<file path="src/rtl/mem_copy_engine.sv">
// mem_copy_engine: block-copy engine for the 14-bit-address / 10-bit-data
// unified memory (RAM below 0x2000, ROM above). Copies a run of words in
// ascending address order from RAM or ROM into RAM, two cycles per word:
// an ISSUE cycle presents the read, the following XFER cycle writes the
// returned data straight through to the write port.
module mem_copy_engine #(
    parameter int ADDR_W = 14,
    parameter int DATA_W = 10
) (
    input  logic              clk,
    input  logic              rst_n,
    input  logic              start,
    input  logic [ADDR_W-1:0] src,
    input  logic [ADDR_W-1:0] dst,
    input  logic [ADDR_W-1:0] len,
    input  logic              abort,
    output logic              busy,
    output logic              done,
    output logic              err,
    output logic              mem_read,
    output logic [ADDR_W-1:0] mem_raddr,
    input  logic [DATA_W-1:0] mem_rdata,
    output logic              mem_write,
    output logic [ADDR_W-1:0] mem_waddr,
    output logic [DATA_W-1:0] mem_wdata
);

    typedef enum logic [1:0] {
        IDLE  = 2'd0,
        ISSUE = 2'd1,
        XFER  = 2'd2
    } state_t;

    // Last valid RAM address and last valid memory address, one bit wider
    // than an address so the end-of-range sums cannot wrap.
    localparam logic [ADDR_W:0] RAM_LAST = {2'b00, {(ADDR_W-1){1'b1}}};
    localparam logic [ADDR_W:0] MEM_LAST = {1'b0, {ADDR_W{1'b1}}};
    localparam logic [ADDR_W:0] ONE_W    = {{ADDR_W{1'b0}}, 1'b1};
    localparam logic [ADDR_W-1:0] ONE    = {{(ADDR_W-1){1'b0}}, 1'b1};

    state_t            state_reg;
    logic [ADDR_W-1:0] src_reg;
    logic [ADDR_W-1:0] dst_reg;
    logic [ADDR_W-1:0] count_reg;
    logic              busy_reg;
    logic              done_reg;
    logic              err_reg;
    logic              mem_read_reg;
    logic              mem_write_reg;

    logic [ADDR_W:0]   src_end;
    logic [ADDR_W:0]   dst_end;
    logic              len_zero;
    logic              cmd_err;

    // Command validation: last source/destination address of the run,
    // computed one bit wide so an overrun is visible instead of wrapping.
    assign src_end  = {1'b0, src} + {1'b0, len} - ONE_W;
    assign dst_end  = {1'b0, dst} + {1'b0, len} - ONE_W;
    assign len_zero = (len == '0);
    assign cmd_err  = dst[ADDR_W-1] || (dst_end > RAM_LAST) || (src_end > MEM_LAST);

    // Copy sequencer: command acceptance, ISSUE/XFER alternation, abort and
    // completion status, with all control outputs registered.
    always_ff @(posedge clk or negedge rst_n) begin
        if (!rst_n) begin
            state_reg     <= IDLE;
            src_reg       <= '0;
            dst_reg       <= '0;
            count_reg     <= '0;
            busy_reg      <= 1'b0;
            done_reg      <= 1'b0;
            err_reg       <= 1'b0;
            mem_read_reg  <= 1'b0;
            mem_write_reg <= 1'b0;
        end else begin
            done_reg <= 1'b0;
            case (state_reg)
                IDLE: begin
                    if (start) begin
                        if (len_zero) begin
                            done_reg <= 1'b1;
                            err_reg  <= 1'b0;
                        end else if (cmd_err) begin
                            // Rejected commands never touch memory.
                            done_reg <= 1'b1;
                            err_reg  <= 1'b1;
                        end else begin
                            src_reg      <= src;
                            dst_reg      <= dst;
                            count_reg    <= len;
                            err_reg      <= 1'b0;
                            busy_reg     <= 1'b1;
                            mem_read_reg <= 1'b1;
                            state_reg    <= ISSUE;
                        end
                    end
                end
                ISSUE: begin
                    mem_read_reg <= 1'b0;
                    if (abort) begin
                        busy_reg  <= 1'b0;
                        done_reg  <= 1'b1;
                        err_reg   <= 1'b1;
                        state_reg <= IDLE;
                    end else begin
                        mem_write_reg <= 1'b1;
                        state_reg     <= XFER;
                    end
                end
                XFER: begin
                    // The write presented this cycle lands at this edge, even
                    // when abort is also sampled here.
                    mem_write_reg <= 1'b0;
                    src_reg       <= src_reg + ONE;
                    dst_reg       <= dst_reg + ONE;
                    count_reg     <= count_reg - ONE;
                    if (abort || (count_reg == ONE)) begin
                        busy_reg  <= 1'b0;
                        done_reg  <= 1'b1;
                        err_reg   <= abort;
                        state_reg <= IDLE;
                    end else begin
                        mem_read_reg <= 1'b1;
                        state_reg    <= ISSUE;
                    end
                end
                default: begin
                    busy_reg      <= 1'b0;
                    mem_read_reg  <= 1'b0;
                    mem_write_reg <= 1'b0;
                    state_reg     <= IDLE;
                end
            endcase
        end
    end

    assign busy      = busy_reg;
    assign done      = done_reg;
    assign err       = err_reg;
    assign mem_read  = mem_read_reg;
    // The read address stays on src_reg through XFER so ROM data, which is
    // combinational, remains valid while it is being written.
    assign mem_raddr = src_reg;
    assign mem_write = mem_write_reg;
    assign mem_waddr = dst_reg;
    assign mem_wdata = mem_rdata;

endmodule

</file>
<file path="config.mk">
export PLATFORM = ihp-sg13g2
export DESIGN_NAME = mem_copy_engine
export DESIGN_NICKNAME = d
export VERILOG_FILES = /design/src/rtl/mem_copy_engine.sv
export SDC_FILE = /design/constraint.sdc
export NUM_CORES = 1
export LEC_CHECK = 0
export ABC_AREA = 1
export CAP_MARGIN = 20
export CORE_MARGIN = 30
export CORE_UTILIZATION = 32
export CTS_CLUSTER_SIZE = 8
export DETAILED_ROUTE_END_ITERATION = 16
export DONT_BUFFER_PORTS = 1
export GPL_ROUTABILITY_DRIVEN = 1
export HOLD_SLACK_MARGIN = 0.12
export SLEW_MARGIN = 0
export SYNTH_ARGS = -nofsm -noshare
export SYNTH_HDL_FRONTEND = slang
export SYNTH_SLANG_ARGS = --single-unit
export TNS_END_PERCENT = 100
</file>
<file path="constraint.sdc">
create_clock -name clk -period 2 [get_ports clk]
set_clock_uncertainty 0.05 [all_clocks]
set_input_delay 0.3 -clock clk [delete_from_list [all_inputs] [get_ports clk]]
set_output_delay 0.3 -clock clk [all_outputs]
set_load 0.02 [all_outputs]
</file>
======== After elaboration in Yosys (flattened, before gate mapping) ========
Cells that the tools add are included.
W data, S select, Z words.
storage, ports and cells
  register bits after elaboration ......... 49
  input port bits ......................... 56
  output and inout port bits .............. 43
  word-level logic and storage cells ...... 81
operators by class
  add/sub/neg operators ................... 7
  order comparisons ....................... 2
  equality and inequality tests ........... 10
  mux-type cells .......................... 39
  bitwise gates (word level) .............. 1
  reductions and logical operators ........ 13
operators with widths
  cell                     number
  $mux W14                 9
  $pmux W14 S2             3
  $add A14 B14 Y15         2
  $sub A15 B1 Y15 const B  2
  $add A14 B1 Y14 const B  2
  $mux W1                  17
  $gt A15 B13 Y1 const B   1
  $gt A15 B14 Y1 const B   1
  $eq A14 B1 Y1 const B    1
  $logic_not A14 Y1        1
  $ne A2 B2 Y1 const B     7
  $sub A14 B1 Y14 const B  1
  $reduce_and A4 Y1        3
  $pmux W1 S3              3
  $mux W2                  4
  $pmux W2 S3              1
  $reduce_and A5 Y1        1
  $pmux W1 S2              2
  $logic_or A1 B1 Y1       3
  $reduce_and A3 Y1        1
  $reduce_bool A3 Y1       1
  $eq A2 B1 Y1 const B     1
  $eq A2 B2 Y1 const B     1
  $logic_not A2 Y1         1
  3 further kinds          3

======== Depth between registers and ports, before layout ========
Gate-level depths: netlist (run 1).
  word-level depth ........................ 9
  gate-level depth with buffers ........... 25

======== Worst setup path before layout (run 1) ========
Ideal clock, no wire load.
  path type ............................... input port to flip-flop
  start ................................... input len[12]
  end ..................................... register dst_reg[0], in the netlist mem_waddr[0]
  library setup time ...................... 0.120 ns
  data arrival time ....................... 1.692 ns
  required time ........................... 1.830 ns
  path slack .............................. 0.138 ns
  stages on the path ...................... 20
  path through ............................ buf_8 xor2_1 a21oi_2 inv_2 nand3b_1 or2_1 nor2_2 nand2_2 nand2_2 nand2_2 a21oi_2 nor2b_2 nand3_1 nand2_2 buf_8 nand3_1 buf_4 buf_8 nand2_2 nand2_1
on the way
  cells in the longest elaborated chain, start to end .. 7
  elaborated cells between the ends (all ways) .. 12
  those cells by class .................... add/sub (4); order compare (2); eq/ne (2); reduce/logical (4)
ends and longest elaborated chain
  item                                  line  RTL
  start: declaration                    15    input logic [ADDR_W-1:0] len,
  $add A14 B14 Y15                      59    assign dst_end = {1'b0, dst} + {1'b0, len} - ONE_W;
  $sub A15 B1 Y15                       59
  $gt A15 B13 Y1                        61    assign cmd_err = dst[ADDR_W-1] || (dst_end > RAM_LAST) || (src_end > MEM_LAST);
  $logic_or A1 B1 Y1 (2 in a row)       61
  $ne A2 B2 Y1 (no source line)         --
  $reduce_and A4 Y1 (no source line) *  --
  end signal: assignment                90    dst_reg <= dst;
  end signal: assignment                116   dst_reg <= dst_reg + ONE;
  end: declaration                      43    logic [ADDR_W-1:0] dst_reg;
Every way passes the cells marked *; elsewhere a longest branch is shown, timed or not.
A chain may end at the register's enable or synchronous reset.

======== Worst setup path in the final report (run 1) ========
  start ................................... register dst_reg[1], in the netlist mem_waddr[1]
  end ..................................... register dst_reg[13], in the netlist mem_waddr[13]
on the way
  cells in the longest elaborated chain, start to end .. 2
ends and longest elaborated chain
  item             line  RTL
  $add A14 B1 Y14  116
  $pmux W14 S2     78    case (state_reg)
Every way passes these cells.

==> results of run 1 <==
-- cells in the final DEF (no fill, tap or decap) --
master and n:
buf_1 51, or2_1 4, nor4_1 4, o21ai_1 24, a21oi_1 37, buf_2 7
a22oi_1 9, dfrbpq_1 49, nor3_1 11, nor2_1 72, nor2b_2 1, buf_4 2
nand3_1 17, nor2b_1 2, nor2_2 17, and2_2 1, inv_2 3, nand2_1 122
a21oi_2 2, xnor2_1 20, nand2b_1 8, nor3_2 3, nand3b_1 2, nand4_1 44
xor2_1 15, and3_1 1, inv_4 2, and2_1 5, nand2_2 47, buf_8 17
a21o_1 5, inv_1 70, nand2b_2 1
-- power breakdown --
part | switching [mW] | internal [mW]
Sequential | 0.412 | 1.94
Combinational | 0.842 | 0.598
Clock | 0.280 | 0.342
Total | 1.53 | 2.88
-- cells by family (layout without fill, tap and decap cells) --
group	Yosys count	count (layout)
AO/OA/AOI/OAI	77	77
XOR/XNOR	35	35
buffers and inverters	113	152
flip-flops	49	49
AND/OR/NAND/NOR	362	362
-- through the flow --
| stage | power, mW | hold slack, ns | setup slack [ns] |
|---|---|---|---|
| 2_1_floorplan | 3.41 | 0.227 | 0.138 |
| 3_3_place_gp | 3.77 | 0.245 | -0.0528 |
| 3_5_place_dp | 3.79 | 0.245 | -0.0436 |
| 4_1_cts | 4.42 | 0.135 | 0.0350 |
| 5_1_grt | 4.70 | 0.138 | -0.0219 |
| 6_report | 4.41 | 0.149 | 0.160 |
-- final timing paths --
path / endpoint / slack (ns)
setup / recovery: mem_waddr[13]$_DFFE_PN0P_ / 0.16
min in group asynchronous: mem_waddr[8]$_DFFE_PN0P_ / 0.17
hold reg to reg: count_reg[5]$_DFFE_PN0P_ / 0.26
hold / removal: state_reg[1]$_DFFE_PN0P_ / 0.15
setup reg to reg: mem_waddr[13]$_DFFE_PN0P_ / 0.16
max in group asynchronous: mem_raddr[9]$_DFFE_PN0P_ / 1.69
-- area by class of cell --
cell class	instances	area, um^2
Inverter	68	386
Sequential cell	49	2400
Clock buffer	9	212
Timing Repair Buffer	68	651
Fill cell	1649	16100
Clock inverter	7	38.1
Multi-Input combinational cell	474	4430
-- repair_timing --
item                                    in CTS  in global routing
setup buffers                                0                  4
endpoints found under the setup margin       1                 44
resized for setup                            1                 20
pin swaps                                    0                 10
-- worst register-to-register path, stage delays in order, from the launching register on --
cell      delay [ns]
dfrbpq_1        0.19
nand2_2         0.07
nor2_2          0.09
and2_1          0.13
nand2_2         0.07
nor2_2          0.11
inv_1           0.05
nor2_1          0.09
inv_1           0.06
nor2_2          0.07
and2_1          0.09
inv_1           0.04
nor2_1          0.09
nand2_2         0.07
nor2_2          0.10
nand2_2         0.11
inv_1           0.07
a21oi_1         0.07
o21ai_1         0.06
nand2_2         0.06
-- routing by layer --
metal | wire length [um] | global-route usage (%) | up-vias
Metal5 | 0 | 0 | -
Metal4 | 771 | 0.0459 | 0
Metal2 | 9810 | 13.0 | 1845
Metal3 | 8790 | 9.11 | 114
Metal1 | - | - | 2153
==> metrics, run 1 <==
H-tree level count=3; count leader, synth=nand2_1; min Tclk post-route=1.84 ns; Die Area=46800 um^2; ratio of cells with drive above 1 in the final layout=approximately 15%; Cell Rows=41; final period utilization=between 90% and 100%; global-route wire length before repair=29000 um; Setup crit start kind=register; Hold Path Class=input port to register; cts hold-fix bufs=0; #FFs+latches synth=49; CP dominant cell by count=nand2_2; Final Setup Violations=0; routability cong.=between 0.5 and 0.6; CTS tree=done; post-synthesis xor/xnor area fraction=around 6.5%; post-synthesis simple-gate area fraction=around two fifths; slew of the pin with the lowest slew margin=between 0.2 and 0.25 ns; Initial Util=between 30 and 40%; Syn-to-layout area delta=3.73%; power per cell area=between 500 and 600 nW/um^2; Post-route DRC=0; largest net degree at the start of global routing=50; I/O Buffers=0; number of vias per cell=6.09; commonest cells in the netlist=nand2_1, nor2_1, inv_1; post-synth top area cell=dfrbpq_1; compound-gate portion of the synthesized area=9.50%; syn_nets=around 690; CP max stage cell=dfrbpq_1; design area=8120 um^2; Worst Setup SP=mem_waddr[1]$_DFFE_PN0P_; Max-Cap Viols=0; vias in the first global route=approximately 4000; Slew headroom=between 90% and 100%; fmax=around 0.54 GHz; TNS Setup=0 ns; Mapped Cells=636; later-pin clock latency in the skew report=0.18 ns; GRT Total Usage=roughly 5.4%; Well Taps=0; Worst Setup End Kind=register; Reg clk slew, reported paths=0.03 ns; max-fanout violation count=0; DR WL/cell=about 29 um; Final Net Count=726; Num CTS Buffers=9; synth top area cells=dfrbpq_1, nand2_1, nor2_1; cell area after synthesis=7830 um^2; clock root buffer=buf_8; DR pass1 iterations=4; Synth top area share=between 30% and 40%; grt ovf=0; ant diodes=0; Yosys warnings=1; Final Util=around a third; VDD IR max=10400 uV; cell family with most CP delay=simple AND/OR/NAND/NOR gates; Sink Count=a little under 50; mux contribution to synthesized area=0%; IO Pins=99; initial antenna violation count=0; combinational family with the most area after synthesis=simple AND/OR/NAND/NOR gates; Worst Path Max Fanout=3; placed instance count=between 600 and 700; Pins Over Slew Limit=0; FF-to-FF path depth=19; CP required=approximately 2.0 ns; Critical Path AT=between 1.5 and 2 ns; Placed Instance Area=roughly 7800 um^2; crit path kind=register to register; RR Startpoint=mem_waddr[1]$_DFFE_PN0P_; Avg Cell Area, Syn=between 10 and 15 um^2; core box area=24200 um^2; Fin. Hold Viols=0; Synth cell types=33; sequential area share after synthesis=30.7%; Max stage delay on crit path=0.19 ns; initial drt markers=between 200 and 250; status=completed; placed wire-length estimate=roughly 16000 um; CTS Buffer Depth=2; Hold Startpoint=abort; Bufs and invs on worst path=4; vias=just over 4000; top_reg_cell synth=dfrbpq_1; total routed wirelength=~19000 um; leak pwr=~1000 nW; Cell Chain, Critical Path=nand2_2, nor2_2, and2_1, nand2_2, nor2_2, inv_1, nor2_1, inv_1, nor2_2, and2_1, inv_1, nor2_1, nand2_2, nor2_2, nand2_2, inv_1, a21oi_1, o21ai_1, nand2_2; worst hold stages=1; final non-filler cell total=about 680; die height=216 um; Die Wd=between 200 and 250 um; DRT antenna net count=0; cell count along the critical path=19
Note: power is estimated with default switching activity, not from simulation.
==> run 2: changes to the inputs <==
- MAX_ROUTING_LAYER: not set -> Metal4
==> run 2 against run 1 <==
Sequential share of layout area unchanged. Sequential power about the same. Final area did not move. Critical path type unchanged.
==> metrics, run 2 (same netlist as run 1, synthesis figures left out) <==
Slew headroom=90.6% (was 90.7%); Worst Setup SP=mem_waddr[1]$_DFFE_PN0P_ (unchanged); Die Area=46800 um^2 (unchanged); Multi-input gate area=4430 um^2 (unchanged); Syn-to-layout area delta=3.73% (unchanged); CP dominant cell by count=nand2_2 (unchanged); Sink Count=49 (unchanged); CTS tree=done (unchanged); fillers=1649 (unchanged); slew of the pin with the lowest slew margin=0.236 ns (was 0.233 ns); Max stage delay on crit path=0.19 ns (about the same); H-tree level count=3 (unchanged); status=completed (unchanged); Well Taps=0 (unchanged); Final Setup Violations=0 (unchanged); DR WL/cell=28.7 um (about the same); routability cong.=0.642 (was 0.519); die height=216 um (unchanged); CTS Buffer Depth=2 (unchanged); commonest cells after routing, fill and taps aside=nand2_1, nor2_1, inv_1 (unchanged); commonest non-fill, non-tap cell in the layout=nand2_1 (unchanged); initial drt markers=206 (unchanged); placed wire-length estimate=16000 um (unchanged); core box area=24200 um^2 (unchanged); vias=4131 (was 4112); total routed wirelength=19400 um (about the same); IO Pins=99 (unchanged); RR Startpoint=mem_waddr[1]$_DFFE_PN0P_ (unchanged); total power=4.41 mW (about the same); leak pwr=1030 nW (unchanged); Initial Util=32.4% (unchanged); DR pass1 iterations=4 (unchanged); max-fanout violation count=0 (unchanged); Reg clk slew, reported paths=0.03 ns (about the same); Critical Path AT=1.87 ns (was 1.85 ns); later-pin clock latency in the skew report=0.18 ns (about the same); final non-filler cell total=675 (unchanged); Max-Cap Viols=0 (unchanged); Setup crit start kind=register (unchanged); Final Net Count=726 (unchanged); Pins Over Slew Limit=0 (unchanged); CP max stage cell=dfrbpq_1 (unchanged); initial antenna violation count=0 (unchanged); cts hold-fix bufs=0 (unchanged); DRT antenna net count=0 (unchanged); Final Util=33.6% (unchanged); Hold Startpoint=abort (unchanged); Worst Path Max Fanout=3 (unchanged); VDD IR max=10400 uV (about the same); cell family with most CP delay=simple AND/OR/NAND/NOR gates (unchanged); CP required=2.01 ns (about the same); Cell Rows=41 (unchanged); I/O Buffers=0 (unchanged); Fin. Hold Viols=0 (unchanged); Post-route DRC=0 (unchanged); Num CTS Buffers=9 (unchanged); Die Wd=216 um (unchanged); placed instance count=655 (unchanged); minimum hold slack=0.150 ns (was 0.149 ns); grt ovf=0 (unchanged); ant diodes=0 (unchanged); number of vias per cell=6.12 (was 6.09); Cell Chain, Critical Path=nand2_2, nor2_2, and2_1, nand2_2, nor2_2, inv_1, nor2_1, inv_1, nor2_2, and2_1, inv_1, nor2_1, nand2_2, nor2_2, nand2_2, inv_1, a21oi_1, o21ai_1, nand2_2 (unchanged); global-route wire length before repair=29100 um (was 29000 um); final period utilization=92.8% (was 92.0%); GRT Total Usage=7.52% (was 5.44%); largest net degree at the start of global routing=50 (unchanged); fmax=0.539 GHz (was 0.543 GHz); clock root buffer=buf_8 (unchanged); Worst Setup End Kind=register (unchanged); ratio of cells with drive above 1 in the final layout=15.3% (unchanged); Bufs and invs on worst path=4 (unchanged); Hold Path Class=input port to register (unchanged); vias in the first global route=4093 (was 4045); Seq. cell area=2400 um^2 (unchanged); TNS Setup=0 ns (unchanged); power per cell area=543 nW/um^2 (about the same); crit path kind=register to register (unchanged); min Tclk post-route=1.86 ns (was 1.84 ns)
run 2: cell counts in the layout (fill, tap and decap cells not counted):
No cell type changed its count.
run 2: routing by layer:
metal / vias to the layer above / global-route usage (%) / routed length, um
Metal1: 2156 / - / -
Metal2: 1875 / 13.0 / 9800
Metal3: 100 / 9.12 / 8810
Metal4: 0 / 0.0459 / 758
Metal5: - / - / 0
run 2: cell type report:
type / instances / area share (%)
clock buffers: 9 / 2.61
clock inverters: 7 / 0.469
inverters: 68 / 4.76
multi-input cells: 474 / 54.6
flip-flops and latches: 49 / 29.6
repair buffers: 68 / 8.02
run 2: through the flow:
stage	area, um^2	worst slack [ns]
5_1_grt	8120	-0.0213
4_1_cts	8010	0.0350
2_1_floorplan	7830	0.138
3_3_place_gp	7750	-0.0528
6_report	8120	0.144
3_5_place_dp	7750	-0.0436
run 2: path summary, 6_finish.rpt:
path | to | slack (ns) | depth (start not counted)
worst min-delay path | state_reg[1]$_DFFE_PN0P_ | 0.15 | 1
max in group asynchronous | mem_raddr[12]$_DFFE_PN0P_ | 1.68 | 0
min in group asynchronous | mem_waddr[8]$_DFFE_PN0P_ | 0.17 | 0
worst max register to register | mem_waddr[13]$_DFFE_PN0P_ | 0.14 | 19
worst min register to register | count_reg[5]$_DFFE_PN0P_ | 0.26 | 2
worst max-delay path | mem_waddr[13]$_DFFE_PN0P_ | 0.14 | 19
run 2: report_power, final:
group | switching [mW] | internal (mW)
sequential | 0.412 | 1.94
combinational | 0.841 | 0.598
clock | 0.281 | 0.342
run 2: worst reg2reg max path, stage by stage (launching register included):
cell and delay [ns]:
dfrbpq_1 0.19, nand2_2 0.07, nor2_2 0.09, and2_1 0.13
nand2_2 0.07, nor2_2 0.11, inv_1 0.05, nor2_1 0.09
inv_1 0.06, nor2_2 0.07, and2_1 0.09, inv_1 0.04
nor2_1 0.09, nand2_2 0.07, nor2_2 0.10, nand2_2 0.11
inv_1 0.07, a21oi_1 0.07, o21ai_1 0.06, nand2_2 0.06
run 2: timing repair:
action                     in CTS  in global routing
setup endpoints to repair       1                 44
pin swaps                       0                 10
setup buffers                   0                  4
resized for setup               1                 20
==> run 3: changes to the inputs <==
- PLACE_DENSITY: not set -> 0.49
==> run 3 against run 2 <==
Clock power rose by 0.8%. Setup slack better by 0.046 ns. First-iteration DRC count down 6.3%. Global-route usage is 0.23 points higher. Critical path depth down 1. Wire length grew 2.2%. Via count rose by 0.63%. Utilization is 0.77 points lower. Worst hold slack got worse by 0.0085 ns. Sequential power is essentially flat. Cell count fell by 1.6%. Flip-flop and latch count did not move.
==> metrics, run 3 (same netlist as run 1, synthesis figures left out) <==
commonest cells after routing, fill and taps aside=nand2_1, nor2_1, inv_1 (unchanged); Placed Instance Area=7650 um^2 (was 7750 um^2); later-pin clock latency in the skew report=0.18 ns (about the same); Die Area=46800 um^2 (unchanged); CTS Buffer Depth=2 (unchanged); Well Taps=0 (unchanged); ant diodes=0 (unchanged); CP required=2.02 ns (was 2.01 ns); largest net degree at the start of global routing=50 (unchanged); R2R Path End=mem_raddr[13]$_DFFE_PN0P_ (was mem_waddr[13]$_DFFE_PN0P_); vias in the first global route=4194 (was 4093); Hold Path Class=input port to register (unchanged); min Tclk post-route=1.81 ns (was 1.86 ns); Num CTS Buffers=9 (unchanged); Reg clk slew, reported paths=0.03 ns (about the same); Cell Rows=41 (unchanged); Hold Path Sink=state_reg[1]$_DFFE_PN0P_ (unchanged); power per cell area=550 nW/um^2 (was 543 nW/um^2); VDD IR max=5510 uV (was 10400 uV); Fin. Hold Viols=0 (unchanged); routability cong.=0.627 (was 0.642); fmax=0.552 GHz (was 0.539 GHz); Switch Pwr=1.53 mW (about the same); vias=4157 (was 4131); DR WL/cell=29.8 um (was 28.7 um); Setup crit start kind=input port (was register); slew of the pin with the lowest slew margin=0.365 ns (was 0.236 ns); Pins Over Slew Limit=0 (unchanged); Slew headroom=85.4% (was 90.6%); grt ovf=0 (unchanged); Worst Path Max Fanout=7 (was 3); commonest non-fill, non-tap cell in the layout=nand2_1 (unchanged); DRT antenna net count=0 (unchanged); Int Power=2.83 mW (was 2.88 mW); Post-route DRC=0 (unchanged); status=completed (unchanged); initial antenna violation count=0 (unchanged); clock root buffer=buf_8 (unchanged); leak pwr=1030 nW (about the same); Die Wd=216 um (unchanged); Hold Startpoint=abort (unchanged); combinational power share=31.6% (was 32.6%); max-fanout violation count=0 (unchanged); Initial Util=32.4% (unchanged); Final Net Count=715 (was 726); placed wire-length estimate=16400 um (was 16000 um); RR Startpoint=mem_raddr[1]$_DFFE_PN0P_ (was mem_waddr[1]$_DFFE_PN0P_); FF-to-FF setup slack=0.21 ns (was 0.14 ns); Max-Cap Viols=0 (unchanged); final non-filler cell total=664 (was 675); TNS Setup=0 ns (unchanged); GRT Total Usage=7.75% (was 7.52%); Critical Path AT=1.83 ns (was 1.87 ns); H-tree level count=3 (unchanged); core box area=24200 um^2 (unchanged); ratio of cells with drive above 1 in the final layout=13.6% (was 15.3%); placed instance count=647 (was 655); crit path kind=input port to register (was register to register); die height=216 um (unchanged); IO Pins=99 (unchanged); RSZ-0062 raised after global routing=no; Setup WS pre-CTS=-0.0154 ns (was -0.0436 ns); Final Setup Violations=0 (unchanged); design area=7930 um^2 (was 8120 um^2); Switching Share=35.0% (was 34.8%); Reg power frac=54.0% (was 53.2%); number of vias per cell=6.26 (was 6.12); Syn-to-layout area delta=1.37% (was 3.73%); Clk pwr share=14.4% (was 14.2%); fin worst setup slack=0.190 ns (was 0.144 ns); DR pass1 iterations=4 (unchanged); FF-to-FF path depth=16 (was 19); Sink Count=49 (unchanged); CTS tree=done (unchanged); total power=4.36 mW (was 4.41 mW); Worst Setup End Kind=register (unchanged); I/O Buffers=0 (unchanged); total routed wirelength=19800 um (was 19400 um); final period utilization=90.5% (was 92.8%); initial drt markers=193 (was 206); global-route wire length before repair=29900 um (was 29100 um); worst hold stages=1 (unchanged)
[run 3: cell count changes in the layout (fill, tap and decap cells not counted), sizes merged]
| cell | previous run | this run |
|---|---|---|
| buf | 77 | 66 |
[run 3: worst max path at each step]
stage / startpoint / to / cells after the start
floorplan: len[12] / mem_waddr[0]$_DFFE_PN0P_ / 20
CTS: mem_waddr[1]$_DFFE_PN0P_ / mem_waddr[12]$_DFFE_PN0P_ / 18
finish: len[11] / mem_waddr[4]$_DFFE_PN0P_ / 18
global placement: len[11] / mem_waddr[9]$_DFFE_PN0P_ / 17
detailed placement: len[11] / mem_waddr[6]$_DFFE_PN0P_ / 18
global route: mem_raddr[0]$_DFFE_PN0P_ / mem_raddr[13]$_DFFE_PN0P_ / 16
[run 3: power groups by stage]
stage / Sequential (mW) / Clock (mW) / Combinational (mW)
after floorplan: 2.33 / 0 / 1.08
after global placement: 2.39 / 0 / 1.36
after detailed placement: 2.39 / 0 / 1.37
after CTS: 2.38 / 0.640 / 1.38
after global routing: 2.42 / 0.674 / 1.55
final: 2.36 / 0.629 / 1.38
[run 3: per-layer routing]
metal	routed length (um)	GRT usage [%]	share of wire (%)	vias to the layer above
Metal5	0	-	0	-
Metal4	492	0.156	2.5	0
Metal3	8880	9.14	45	89
Metal2	10400	13.6	53	1933
Metal1	-	-	-	2135
[run 3: layout make-up]
| type | count | area, um^2 |
|---|---|---|
| fillers | 1689 | 16200 |
| multi-input cells | 474 | 4400 |
| flip-flops and latches | 49 | 2400 |
| repair buffers | 57 | 501 |
| inverters | 68 | 385 |
| clock buffers | 9 | 212 |
| clock inverters | 7 | 38.1 |
[run 3: per-stage QoR]
stage | util [%] | hold slack [ns]
after floorplan | - | 0.227
after global placement | 31.6 | 0.246
after detailed placement | 31.6 | 0.246
after CTS | 32.7 | 0.129
after global routing | 32.8 | 0.131
final | 32.8 | 0.142
[run 3: what timing repair did]
action | 4_1_cts | 5_1_grt
gates resized for setup | 0 | 8
setup endpoints to repair | 0 | 9
hold buffers | 0 | 0
setup buffers | 0 | 1
[run 3: worst max-delay path, cell delays in order]
cell and delay, ns:
inv_1 0.12, a21oi_2 0.11, inv_2 0.04, nand3b_1 0.10, or2_1 0.14, nor2_2 0.06, nand2_2 0.07, nand2_2 0.04
nand2_2 0.05, a21oi_2 0.06, nor2b_2 0.12, nand3_1 0.11, nand2_2 0.06, nand3_1 0.11, buf_4 0.14, buf_4 0.11
nand2_1 0.04, nand2_1 0.05
